## src/rtl/llc_snoop_responder_if.sv

```systemverilog
`default_nettype none
// ============================================================================
// Module      : llc_snoop_responder_if
// Description : Bus, tag-array, L1 and writeback signals of the LLC snoop
//               responder, bundled with master/slave views.
// Revision    : 1.0 - initial release
// ============================================================================
interface llc_snoop_responder_if #(
    parameter int ADDRESS_SIZE = 32
);
    logic                    bus_valid;
    logic                    bus_ready;
    logic [2:0]              bus_op;
    logic [ADDRESS_SIZE-1:0] bus_addr;
    logic                    tag_req;
    logic [ADDRESS_SIZE-1:0] tag_addr;
    logic                    tag_rsp_valid;
    logic                    tag_hit;
    logic [1:0]              tag_mesi;
    logic                    tag_wr_en;
    logic [1:0]              tag_wr_mesi;
    logic                    snoop_valid;
    logic [1:0]              snoop_result;
    logic                    l1_msg_valid;
    logic [1:0]              l1_msg;
    logic                    wb_req;
    logic [ADDRESS_SIZE-1:0] wb_addr;
    logic                    wb_ack;
    logic                    protocol_err;
    logic                    busy;

    modport slave (
        input  bus_valid, bus_op, bus_addr, tag_rsp_valid, tag_hit, tag_mesi, wb_ack,
        output bus_ready, tag_req, tag_addr, tag_wr_en, tag_wr_mesi, snoop_valid,
               snoop_result, l1_msg_valid, l1_msg, wb_req, wb_addr, protocol_err, busy
    );

    modport master (
        output bus_valid, bus_op, bus_addr, tag_rsp_valid, tag_hit, tag_mesi, wb_ack,
        input  bus_ready, tag_req, tag_addr, tag_wr_en, tag_wr_mesi, snoop_valid,
               snoop_result, l1_msg_valid, l1_msg, wb_req, wb_addr, protocol_err, busy
    );
endinterface
`default_nettype wire

```

## src/rtl/llc_snoop_responder.sv

```systemverilog
`default_nettype none
// ============================================================================
// Module      : llc_snoop_responder
// Description : Snoop responder for the shared LLC bus: looks up the local
//               tag/MESI array, answers HIT/HITM/NOHIT, issues L1 messages,
//               performs the HITM writeback and updates the MESI state.
// Revision    : 1.0 - initial release
// ============================================================================
module llc_snoop_responder #(
    parameter int ADDRESS_SIZE     = 32,
    parameter int LINE_OFFSET_BITS = 6
) (
    input  logic                  clk,
    input  logic                  rst_n,
    llc_snoop_responder_if.slave  sif
);
    localparam logic [2:0] c_OP_READ  = 3'd1;
    localparam logic [2:0] c_OP_WRITE = 3'd2;
    localparam logic [2:0] c_OP_INV   = 3'd3;
    localparam logic [2:0] c_OP_RWIM  = 3'd4;

    localparam logic [1:0] c_MESI_I = 2'd0;
    localparam logic [1:0] c_MESI_S = 2'd1;
    localparam logic [1:0] c_MESI_E = 2'd2;
    localparam logic [1:0] c_MESI_M = 2'd3;

    localparam logic [1:0] c_RES_HIT   = 2'd0;
    localparam logic [1:0] c_RES_HITM  = 2'd1;
    localparam logic [1:0] c_RES_NOHIT = 2'd2;

    localparam logic [1:0] c_MSG_NONE    = 2'd0;
    localparam logic [1:0] c_MSG_GETLINE = 2'd1;
    localparam logic [1:0] c_MSG_INVLINE = 2'd2;
    localparam logic [1:0] c_MSG_EVICT   = 2'd3;

    typedef enum logic [2:0] {
        ST_IDLE = 3'd0,
        ST_REQ  = 3'd1,
        ST_WAIT = 3'd2,
        ST_RESP = 3'd3,
        ST_WB   = 3'd4,
        ST_UPD  = 3'd5
    } state_t;

    state_t                  r_state;
    state_t                  w_state_nxt;
    logic [2:0]              r_op;
    logic [ADDRESS_SIZE-1:0] r_addr;
    logic [1:0]              r_eff;
    logic [1:0]              r_next;
    logic [1:0]              r_result;
    logic [1:0]              r_msg;
    logic                    r_err;

    logic [1:0] w_eff;
    logic [1:0] w_next;
    logic [1:0] w_result;
    logic [1:0] w_msg;
    logic       w_err;

    logic       w_bus_ready;
    logic       w_tag_req;
    logic       w_snoop_valid;
    logic       w_l1_valid;
    logic [1:0] w_l1_msg;
    logic       w_err_pulse;
    logic       w_wb_req;
    logic       w_tag_wr_en;
    logic [1:0] w_tag_wr_mesi;

    // Snoop decision table; a miss is treated as state I regardless of tag_mesi.
    always_comb begin
        w_eff    = sif.tag_hit ? sif.tag_mesi : c_MESI_I;
        w_next   = w_eff;
        w_result = c_RES_NOHIT;
        w_msg    = c_MSG_NONE;
        w_err    = 1'b0;
        case (r_op)
            c_OP_READ: begin
                case (w_eff)
                    c_MESI_M: begin
                        w_result = c_RES_HITM;
                        w_next   = c_MESI_S;
                        w_msg    = c_MSG_GETLINE;
                    end
                    c_MESI_E, c_MESI_S: begin
                        w_result = c_RES_HIT;
                        w_next   = c_MESI_S;
                    end
                    default: ;
                endcase
            end
            c_OP_RWIM: begin
                case (w_eff)
                    c_MESI_M: begin
                        w_result = c_RES_HITM;
                        w_next   = c_MESI_I;
                        w_msg    = c_MSG_EVICT;
                    end
                    c_MESI_E, c_MESI_S: begin
                        w_result = c_RES_HIT;
                        w_next   = c_MESI_I;
                        w_msg    = c_MSG_INVLINE;
                    end
                    default: ;
                endcase
            end
            c_OP_INV: begin
                case (w_eff)
                    c_MESI_S: begin
                        w_result = c_RES_HIT;
                        w_next   = c_MESI_I;
                        w_msg    = c_MSG_INVLINE;
                    end
                    c_MESI_E, c_MESI_M: w_err = 1'b1;
                    default: ;
                endcase
            end
            c_OP_WRITE: w_err = (w_eff == c_MESI_M);
            default:    w_err = 1'b1;
        endcase
    end

    always_comb begin
        w_state_nxt   = r_state;
        w_bus_ready   = 1'b0;
        w_tag_req     = 1'b0;
        w_snoop_valid = 1'b0;
        w_l1_valid    = 1'b0;
        w_l1_msg      = c_MSG_NONE;
        w_err_pulse   = 1'b0;
        w_wb_req      = 1'b0;
        w_tag_wr_en   = 1'b0;
        w_tag_wr_mesi = c_MESI_I;
        case (r_state)
            ST_IDLE: begin
                w_bus_ready = 1'b1;
                if (sif.bus_valid) w_state_nxt = ST_REQ;
            end
            ST_REQ: begin
                w_tag_req   = 1'b1;
                w_state_nxt = ST_WAIT;
            end
            ST_WAIT: begin
                if (sif.tag_rsp_valid) w_state_nxt = ST_RESP;
            end
            ST_RESP: begin
                w_snoop_valid = 1'b1;
                w_l1_valid    = (r_msg != c_MSG_NONE);
                w_l1_msg      = r_msg;
                w_err_pulse   = r_err;
                w_state_nxt   = (r_result == c_RES_HITM) ? ST_WB : ST_UPD;
            end
            ST_WB: begin
                w_wb_req = 1'b1;
                if (sif.wb_ack) w_state_nxt = ST_UPD;
            end
            ST_UPD: begin
                if (r_next != r_eff) begin
                    w_tag_wr_en   = 1'b1;
                    w_tag_wr_mesi = r_next;
                end
                w_state_nxt = ST_IDLE;
            end
            default: w_state_nxt = ST_IDLE;
        endcase
    end

    always_ff @(posedge clk or negedge rst_n) begin
        if (!rst_n) begin
            r_state  <= ST_IDLE;
            r_op     <= 3'd0;
            r_addr   <= '0;
            r_eff    <= c_MESI_I;
            r_next   <= c_MESI_I;
            r_result <= c_RES_NOHIT;
            r_msg    <= c_MSG_NONE;
            r_err    <= 1'b0;
        end else begin
            r_state <= w_state_nxt;
            if (r_state == ST_IDLE && sif.bus_valid) begin
                r_op   <= sif.bus_op;
                r_addr <= sif.bus_addr;
            end
            if (r_state == ST_WAIT && sif.tag_rsp_valid) begin
                r_eff    <= w_eff;
                r_next   <= w_next;
                r_result <= w_result;
                r_msg    <= w_msg;
                r_err    <= w_err;
            end
        end
    end

    assign sif.bus_ready    = w_bus_ready;
    assign sif.tag_req      = w_tag_req;
    assign sif.tag_addr     = r_addr;
    assign sif.tag_wr_en    = w_tag_wr_en;
    assign sif.tag_wr_mesi  = w_tag_wr_mesi;
    assign sif.snoop_valid  = w_snoop_valid;
    assign sif.snoop_result = r_result;
    assign sif.l1_msg_valid = w_l1_valid;
    assign sif.l1_msg       = w_l1_msg;
    assign sif.wb_req       = w_wb_req;
    assign sif.wb_addr      = {r_addr[ADDRESS_SIZE-1:LINE_OFFSET_BITS], {LINE_OFFSET_BITS{1'b0}}};
    assign sif.protocol_err = w_err_pulse;
    assign sif.busy         = (r_state != ST_IDLE);
endmodule
`default_nettype wire

```

## src/flat_wrapper.sv

```systemverilog
// flat-port wrapper written by rule: the top's interface ports become plain ports
module llc_snoop_responder_flat 
#(
    parameter int ADDRESS_SIZE     = 32,
    parameter int LINE_OFFSET_BITS = 6
)
  (clk, rst_n, sif_bus_valid, sif_bus_op, sif_bus_addr, sif_tag_rsp_valid, sif_tag_hit, sif_tag_mesi, sif_wb_ack, sif_bus_ready, sif_tag_req, sif_tag_addr, sif_tag_wr_en, sif_tag_wr_mesi, sif_snoop_valid, sif_snoop_result, sif_l1_msg_valid, sif_l1_msg, sif_wb_req, sif_wb_addr, sif_protocol_err, sif_busy);
  llc_snoop_responder_if #(.ADDRESS_SIZE(ADDRESS_SIZE)) sif_i ();
  input  logic clk;
  input  logic rst_n;
  input wire logic [$bits(sif_i.bus_valid)-1:0] sif_bus_valid;
  input wire logic [$bits(sif_i.bus_op)-1:0] sif_bus_op;
  input wire logic [$bits(sif_i.bus_addr)-1:0] sif_bus_addr;
  input wire logic [$bits(sif_i.tag_rsp_valid)-1:0] sif_tag_rsp_valid;
  input wire logic [$bits(sif_i.tag_hit)-1:0] sif_tag_hit;
  input wire logic [$bits(sif_i.tag_mesi)-1:0] sif_tag_mesi;
  input wire logic [$bits(sif_i.wb_ack)-1:0] sif_wb_ack;
  output wire logic [$bits(sif_i.bus_ready)-1:0] sif_bus_ready;
  output wire logic [$bits(sif_i.tag_req)-1:0] sif_tag_req;
  output wire logic [$bits(sif_i.tag_addr)-1:0] sif_tag_addr;
  output wire logic [$bits(sif_i.tag_wr_en)-1:0] sif_tag_wr_en;
  output wire logic [$bits(sif_i.tag_wr_mesi)-1:0] sif_tag_wr_mesi;
  output wire logic [$bits(sif_i.snoop_valid)-1:0] sif_snoop_valid;
  output wire logic [$bits(sif_i.snoop_result)-1:0] sif_snoop_result;
  output wire logic [$bits(sif_i.l1_msg_valid)-1:0] sif_l1_msg_valid;
  output wire logic [$bits(sif_i.l1_msg)-1:0] sif_l1_msg;
  output wire logic [$bits(sif_i.wb_req)-1:0] sif_wb_req;
  output wire logic [$bits(sif_i.wb_addr)-1:0] sif_wb_addr;
  output wire logic [$bits(sif_i.protocol_err)-1:0] sif_protocol_err;
  output wire logic [$bits(sif_i.busy)-1:0] sif_busy;
  assign sif_i.bus_valid = sif_bus_valid;
  assign sif_i.bus_op = sif_bus_op;
  assign sif_i.bus_addr = sif_bus_addr;
  assign sif_i.tag_rsp_valid = sif_tag_rsp_valid;
  assign sif_i.tag_hit = sif_tag_hit;
  assign sif_i.tag_mesi = sif_tag_mesi;
  assign sif_i.wb_ack = sif_wb_ack;
  assign sif_bus_ready = sif_i.bus_ready;
  assign sif_tag_req = sif_i.tag_req;
  assign sif_tag_addr = sif_i.tag_addr;
  assign sif_tag_wr_en = sif_i.tag_wr_en;
  assign sif_tag_wr_mesi = sif_i.tag_wr_mesi;
  assign sif_snoop_valid = sif_i.snoop_valid;
  assign sif_snoop_result = sif_i.snoop_result;
  assign sif_l1_msg_valid = sif_i.l1_msg_valid;
  assign sif_l1_msg = sif_i.l1_msg;
  assign sif_wb_req = sif_i.wb_req;
  assign sif_wb_addr = sif_i.wb_addr;
  assign sif_protocol_err = sif_i.protocol_err;
  assign sif_busy = sif_i.busy;
  llc_snoop_responder #(.ADDRESS_SIZE(ADDRESS_SIZE), .LINE_OFFSET_BITS(LINE_OFFSET_BITS)) u_core (.clk(clk), .rst_n(rst_n), .sif(sif_i));
endmodule
```

## config.mk

```make
export PLATFORM = asap7
export DESIGN_NAME = llc_snoop_responder_flat
export DESIGN_NICKNAME = d
export VERILOG_FILES = /design/src/rtl/llc_snoop_responder_if.sv /design/src/rtl/llc_snoop_responder.sv /design/src/flat_wrapper.sv
export SDC_FILE = /design/constraint.sdc
export NUM_CORES = 1
export LEC_CHECK = 0
export BUFFER_PORTS_ARGS = -buffer_cell BUFx2_ASAP7_75t_R
export CAP_MARGIN = 20
export CELL_PAD_IN_SITES_DETAIL_PLACEMENT = 2
export CELL_PAD_IN_SITES_GLOBAL_PLACEMENT = 2
export CORE_MARGIN = 1
export CORE_UTILIZATION = 32
export CORNER = TC
export DETAILED_ROUTE_END_ITERATION = 7
export PLACE_DENSITY_LB_ADDON = 0.1
export SLEW_MARGIN = 20
export SYNTH_ARGS = -nofsm -noshare
export SYNTH_HDL_FRONTEND = slang
export SYNTH_SLANG_ARGS = --single-unit
```

## constraint.sdc

```tcl
# times in ps, capacitances in fF
create_clock -name clk -period 370 [get_ports clk]
set_input_delay 0 -clock clk [delete_from_list [all_inputs] [get_ports clk]]
set_output_delay 0 -clock clk [all_outputs]
set_load 1 [all_outputs]
```

; ---- Word-level counts from Yosys, hierarchy flattened
; Cells that the tools add are included.
[op_classes]
n_eq_ne = 17
muxes = 30
reduce_logical = 10
[op_table]
columns = op, count
row1 = 2-bit two-way mux, 9
row2 = 3-bit case mux with 5 select lines, 1
row3 = "3-bit by 2-bit equality test with 1-bit output, second input constant", 4
row4 = 2-bit case mux with 2 select lines, 3
row5 = 2-bit case mux with 3 select lines, 2
row6 = 1-bit two-way mux, 11
row7 = "3-bit equality test, second input constant", 3
row8 = 3-bit two-way mux, 3
row9 = "3-bit by 1-bit equality test with 1-bit output, second input constant", 2
row10 = "2-bit inequality test, second input constant", 3
row11 = 2-bit OR reduction, 3
row12 = "2-bit by 1-bit equality test with 1-bit output, second input constant", 2
row13 = "2-bit equality test, second input constant", 2
row14 = 3-bit logical NOT, 1
row15 = 1-bit case mux with 3 select lines, 1
row16 = 3-bit AND reduction, 1
row17 = 3-bit nonzero test, 1
row18 = 3-bit OR reduction, 1
row19 = 1-bit logical AND, 2
row20 = 2-bit inequality test, 1
row21 = 2-bit nonzero test, 1
[word_totals]
regBits = 47
inputBits = 43

; ---- Depth between registers and ports, before layout
; Gate-level depths: netlist (run 1).
[depth]
depth_word = 5
depth_mapped = 7
depth_no_buf = 4

; ---- Worst setup path before layout (run 1)
; Ideal clock, no wire load.
[synth_timing]
path_kind = flip-flop to flip-flop
from = register u_core.r_state[2]
to = register u_core.r_next[0]
t_arrival_ps = 213.2
required_ps = 341.4
path_slack_ps = 128.1
path_stages_with_launch = 6
n_path_buf = 1
cell_sequence = DFFASRHQNx1 -> INVx1 -> OR4x1 -> BUFx2 -> OR4x1 -> OAI21x1
[synth_between]
elab_chain_cells = 2
[synth_lines]
columns = item, line
row1 = "start, declared", llc_snoop_responder.sv:45  ; state_t r_state;
row2 = "start signal, assigned", llc_snoop_responder.sv:180  ; r_state <= w_state_nxt;
row3 = 3-bit by 2-bit equality test with 1-bit output, llc_snoop_responder.sv:185  ; if (r_state == ST_WAIT && sif.tag_rsp_valid) begin
row4 = 1-bit logical AND, llc_snoop_responder.sv:185
row5 = "end signal, assigned", llc_snoop_responder.sv:175  ; r_next <= c_MESI_I;
row6 = "end signal, assigned", llc_snoop_responder.sv:187  ; r_next <= w_next;
row7 = "end, declared", llc_snoop_responder.sv:50  ; logic [1:0] r_next;
; No other way between the ends.
; A chain may end at the register's enable or synchronous reset.

; ---- Worst setup path after layout (run 1)
[layout_timing]
from = register u_core.r_state[1]
to = register u_core.r_op[2]
[layout_between]
elab_chain_cells = 2
[layout_lines]
columns = item, line
row1 = 3-bit logical NOT, llc_snoop_responder.sv:181  ; if (r_state == ST_IDLE && sif.bus_valid) begin
row2 = 1-bit logical AND, llc_snoop_responder.sv:181
row3 = "end signal, assigned", llc_snoop_responder.sv:182  ; r_op <= sif.bus_op;
row4 = "end, declared", llc_snoop_responder.sv:47  ; logic [2:0] r_op;
; No other way between the ends.

==> flow_summary.ini, run 1 <==
[global_routing]
gr-usage-m4_pct = 2.27
grt_pass1_vias = 3275
grt_max_degree = 71
grt_usage_pct = 7.34
use_m3_pct = 15.1
grt_pass1_wl_um = 1560
grt.busiest_layer = M2
grt_use_m2_pct = 15.5
grt.overflow.total = 0

[run_status]
status = complete, but fails checks
violations = hold timing

[final_layout]
antennaDiodeCount = 0
instances_no_fill = 588
nFillCells = 847
multi_input_area_um2 = 12.7
final_common_cell = BUFx2
layout_common_cells = 229 x BUFx2, 47 x INVx1, 46 x DFFASRHQNx1, 46 x TIEHIx1, 41 x NOR2x1
layout.nets = 552
drive_gt1_share_pct = 55.9
syn_to_final_growth_pct = 48.5
fin_util_pct = 48.5
regArea_um2 = 17.4

[min_path]
min_from = sif_tag_rsp_valid
hold_depth = 4
hold_end = u_core.sif.snoop_result[1]$_DFFE_PN1P_
hp-class = primary input to register

[sta]
worst_pin_slew_ps = 152
worst_slack_ps = 66.5
rsz0062_at_grt = no
finalCritPeriodShare_pct = 82.0
setup_tns_ps = 0
whs_ps = -1.61
report.final.setup_viol = 0
fin_skew_ps = 3.65
hold_viol = 2
drv_slew = 0
period_needed_ps = 304
fmax_mhz = 3290
maxSlewHeadroom_pct = 52.4

[drt]
drc = 0
viasPerCell = 5.33
drt_iter0_drc = 38
wl_per_cell_um = 1.66
num_vias = 3132
drt_wl_total_um = 977
ant_nets = 0
dr.pass1.iters = 3

[setup_path]
r2r-start = u_core.r_state[1]$_DFFE_PN0P_
cp.required_ps = 425
r2r_end = u_core.r_op[2]$_DFFE_PN0P_
worst_r2r_path_depth = 5
timing.critical_path.from = u_core.r_state[1]$_DFFE_PN0P_
worstSetupEndpointType = register
crit_fanout = 70
worst_ep_arrival_time_ps = 359
crit_chain = AND3x1 -> AND2x6 -> NOR2x1 -> AO21x2 -> BUFx2
regToRegSetupSlack_ps = 66
critPathLaunchType = register
critical_path_class = register to register
cp_slowest_cell = DFFASRHQNx1
critPathMaxStageDelay_ps = 90

[pwr]
power_density_nw_per_um2 = 16800
power.leakage_nw = 37.5
total_power_mw = 0.916
vdd.ir_drop.worst_mv = 6.32

[floorplanning]
dieArea_um2 = 161
num_rows = 39
fp.dieW_um = 12.7
core_um2 = 112
dieHeight_um = 12.7
boundaryPins = 121
initial_core_util_pct = 32.7

[clock_network]
clock_path_buffers = 2
cts.sinks = 46
cts_max_level = 2
cts_setup_buffers = 0
clockRootBuffer = BUFx4
clk_latency_ps = 58
cts.clk_slew.worst_paths_ps = 24
cts_tree = done
cts_buffers = 5

[place]
dpl_worst_slack_ps = 106
dp.final_hpwl_um = 610
place_inst = 466
port_buffers = 114
place_congestion = 0.513

[logic_synthesis]
ys_warn_count = 1
syn_inst = 270
synth-seq-area-share_pct = 47.6
synth-async-reset-ratio_pct = 100
synth_cell_types = 28
syn_area_per_cell_um2 = 0.136
syn_area_um2 = 36.6
ys.flop_type = DFFASRHQNx1
ys_seq_elements = 46

[flow_run]
max_cap_violations = 0
[power by group]
group | switching, mW | total [mW] | internal, mW
clock | 0.0464 | 0.0939 | 0.0475
combinational | 0.211 | 0.508 | 0.297
sequential | 0.0710 | 0.314 | 0.243
total | 0.329 | 0.916 | 0.587
[routing by layer]
layer | wire length, um | part of all wire [%]
M7 | 0 | 0
M6 | 0 | 0
M5 | 56 | 5.7
M4 | 59 | 6.0
M3 | 483 | 49
M2 | 376 | 38
[flip-flops by register name, indices dropped and copies added (netlist names)]
signal / cells
u_core.r_next: 2
u_core.r_msg: 2
u_core.r_err: 1
u_core.sif.snoop_result: 1
u_core.r_eff: 2
u_core.r_op: 3
u_core.r_state: 3
u_core.sif.tag_addr: 32
[logic make-up (layout without fill, tap and decap cells)]
logic type      count (synthesis)  in the layout  share of synthesized area (%)
other cells                     2             52                          0.239
xor+xnor                        4              4                           1.75
compound gates                 58             58                           16.5
flops                          46             46                           47.6
simple gates                   66             66                           16.3
buf+inv                        94            284                           17.6
[worst max path at each step]
stage | to | slack (ps) | cells past startpoint
final | u_core.r_op[2]$_DFFE_PN0P_ | 66 | 5
after global routing | u_core.r_op[2]$_DFFE_PN0P_ | 53 | 5
after CTS | u_core.sif.tag_addr[28]$_DFFE_PN0P_ | 86 | 5
after detailed placement | u_core.sif.tag_addr[30]$_DFFE_PN0P_ | 106 | 3
after global placement | u_core.r_op[2]$_DFFE_PN0P_ | 107 | 3
after floorplan | u_core.r_next[0]$_DFFE_PN0P_ | 128 | 5
[timing repair]
action | in CTS | in global routing
hold endpoints to repair | 89 | 8
gates resized for setup | 0 | 0
hold buffers | 101 | 13
[area by class of cell]
type | instances | share of cell area [%]
tie cells | 52 | 4.18
clock buffers | 8 | 1.77
inverters | 47 | 3.78
well taps | 78 | 4.18
repair buffers | 229 | 30.7
flip-flops and latches | 46 | 32.1
multi-input cells | 128 | 23.3
[per-stage QoR]
step | hold WS, ps | area (um^2)
5_1_grt | 0.0118 | 54.4
3_5_place_dp | -4.73 | 45.1
6_report | -1.61 | 54.4
2_1_floorplan | -26.7 | 38.8
4_1_cts | -37.7 | 53.4
3_3_place_gp | -4.69 | 45.1
[synth_stat cells (2+ instances only)]
library cell	n	area share [%]
BUFx2	38	7.6
OR4x1	3	0.84
INVx1	47	5.6
AND3x1	7	1.7
AO21x2	30	8.4
OAI21x1	2	0.64
BUFx12f	4	2.9
DFFASRHQNx1	46	48
OA21x2	4	1.1
AND4x1	2	0.56
AOI22x1	2	0.80
NOR2x1	41	9.8
BUFx6f	2	0.80
OA211x2	4	1.3
BUFx3	3	0.72
XOR2x2	4	1.8
OR3x1	4	0.96
AND2x2	4	0.96
NAND2x1	2	0.48
AO21x1	12	2.9
AOI21x1	2	0.64
[worst max-delay path: cells and delay by family (launching register included)]
kind	cells	cell delay [ps]
compound gates	1	31
buf+inv	1	20
flops	1	90
simple gates	3	125
No activity file was read; power rests on OpenSTA's default activity.
==> run 2: changes to the inputs <==
- CORE_UTILIZATION: 32 -> 30
- clock period: 370 -> 283 ps (I/O delays scaled with it)
==> flow_summary.ini, run 2 (synthesis results as in run 1) <==
[drt]
drc = 0
num_vias = 3100
dr.pass1.iters = 2
viasPerCell = 5.18
drt_iter0_drc = 30
drt_wl_total_um = 991
ant_nets = 0
wl_per_cell_um = 1.65

[sta]
setup_tns_ps = 0
worst_pin_slew_ps = 145
report.final.setup_viol = 0
maxSlewHeadroom_pct = 54.8
period_needed_ps = 269
whs_ps = 0.774
worst_slack_ps = 13.5
rsz0062_at_grt = no
drv_slew = 0
fin_skew_ps = 3.98
finalCritPeriodShare_pct = 95.2
hold_viol = 0
fmax_mhz = 3710

[final_layout]
drive_gt1_share_pct = 56.8
syn_to_final_growth_pct = 51.3
layout_common_cells = 231 x BUFx2, 46 x INVx1, 46 x DFFASRHQNx1, 46 x TIEHIx1, 41 x NOR2x1
nFillCells = 884
layout.nets = 561
largest_register_ff_count = 32
antennaDiodeCount = 0
final_common_cell = BUFx2

[floorplanning]
fp.dieW_um = 13.0
boundaryPins = 121
dieHeight_um = 13.0
num_rows = 40
dieArea_um2 = 170
initial_core_util_pct = 30.8
core_um2 = 119

[setup_path]
regToRegSetupSlack_ps = 14
critPathLaunchType = register
worst_ep_arrival_time_ps = 324
path_buf_inv = 2
path_delay_family = simple AND/OR/NAND/NOR gates
crit_fanout = 23
cp_slowest_cell = DFFASRHQNx1
cp.required_ps = 338
worstSetupEndpointType = register
critPathMaxStageDelay_ps = 82
critical_path_class = register to register
crit_chain = AND3x1 -> AND2x6 -> BUFx6f -> NOR2x1 -> AO21x2 -> BUFx2

[min_path]
hp-class = primary input to register

[place]
place_congestion = 0.510
dp.final_hpwl_um = 669
dpl_worst_slack_ps = 37.9
port_buffers = 114

[global_routing]
grt_usage_pct = 6.97
grt.overflow.total = 0
grt_pass1_wl_um = 1520
grt_pass1_vias = 3309
grt_max_degree = 33

[clock_network]
cts_max_level = 2
cts.clk_slew.worst_paths_ps = 25
cts_buffers = 5
clk_latency_ps = 58
cts_tree = done
cts.sinks = 46
clock_path_buffers = 2
clockRootBuffer = BUFx4
cts_setup_buffers = 0

[pwr]
power.leakage_nw = 39.1
vdd.ir_drop.worst_mv = 8.43
total_power_mw = 1.22
power_density_nw_per_um2 = 22000

[run_status]
status = complete, no violations

[flow_run]
max_cap_violations = 0
## run 2: area by class of cell
cell class / instances / area [um^2] / share of cell area, %
repair buffers: 238 / 17.6 / 31.9
clock buffers: 8 / 0.962 / 1.74
well taps: 80 / 2.33 / 4.21
multi-input cells: 128 / 12.7 / 22.9
tie cells: 52 / 2.27 / 4.11
flip-flops and latches: 46 / 17.4 / 31.5
inverters: 47 / 2.07 / 3.74
## run 2: per-stage QoR
stage / utilization (%) / instances / instance area (um^2)
after detailed placement: 38.6 / 475 / 45.9
after global placement: 38.6 / 475 / 45.9
after floorplan: - / 320 / 38.8
after CTS: 45.7 / 585 / 54.3
final: 46.5 / 599 / 55.4
after global routing: 46.5 / 599 / 55.4
## run 2: final timing paths
| kind | startpoint | depth (start not counted) | to |
|---|---|---|---|
| min | sif_tag_rsp_valid | 5 | u_core.r_next[0]$_DFFE_PN0P_ |
| max in group asynchronous | rst_n | 6 | u_core.r_msg[1]$_DFFE_PN0P_ |
| min reg2reg | u_core.sif.snoop_result[1]$_DFFE_PN1P_ | 1 | u_core.sif.snoop_result[1]$_DFFE_PN1P_ |
| max reg2reg | u_core.r_state[0]$_DFFE_PN0P_ | 6 | u_core.sif.tag_addr[26]$_DFFE_PN0P_ |
| min in group asynchronous | rst_n | 6 | u_core.sif.snoop_result[1]$_DFFE_PN1P_ |
| max | u_core.r_state[0]$_DFFE_PN0P_ | 6 | u_core.sif.tag_addr[26]$_DFFE_PN0P_ |
## run 2: timing repair
action	CTS	global route
endpoints found under the setup margin	0	2
hold endpoints to repair	72	38
hold buffers	102	14
gates resized for setup	0	1
## run 2: worst register-to-register path: cells and delay by family (launching register included)
family                 cells  stage delay [ps]
DFF                        1               82
buffers and inverters      2               60
AOI/OAI and AO/OA          1               27
and+or+nand+nor            3               99
## run 2: per-layer routing
metal  global-route usage, %  vias up  wire length [um]
M5                      2.80        0                59
M4                      2.02       68                74
M1                         -     1247                 -
M7                         0        -                 0
M2                      14.3     1621               370
M3                      14.9      164               486
M6                         0        0                 0
## run 2: power by group
part | internal (mW) | total [mW] | switching, mW
sequential | 0.318 | 0.406 | 0.0888
combinational | 0.404 | 0.688 | 0.284
clock | 0.0621 | 0.123 | 0.0605
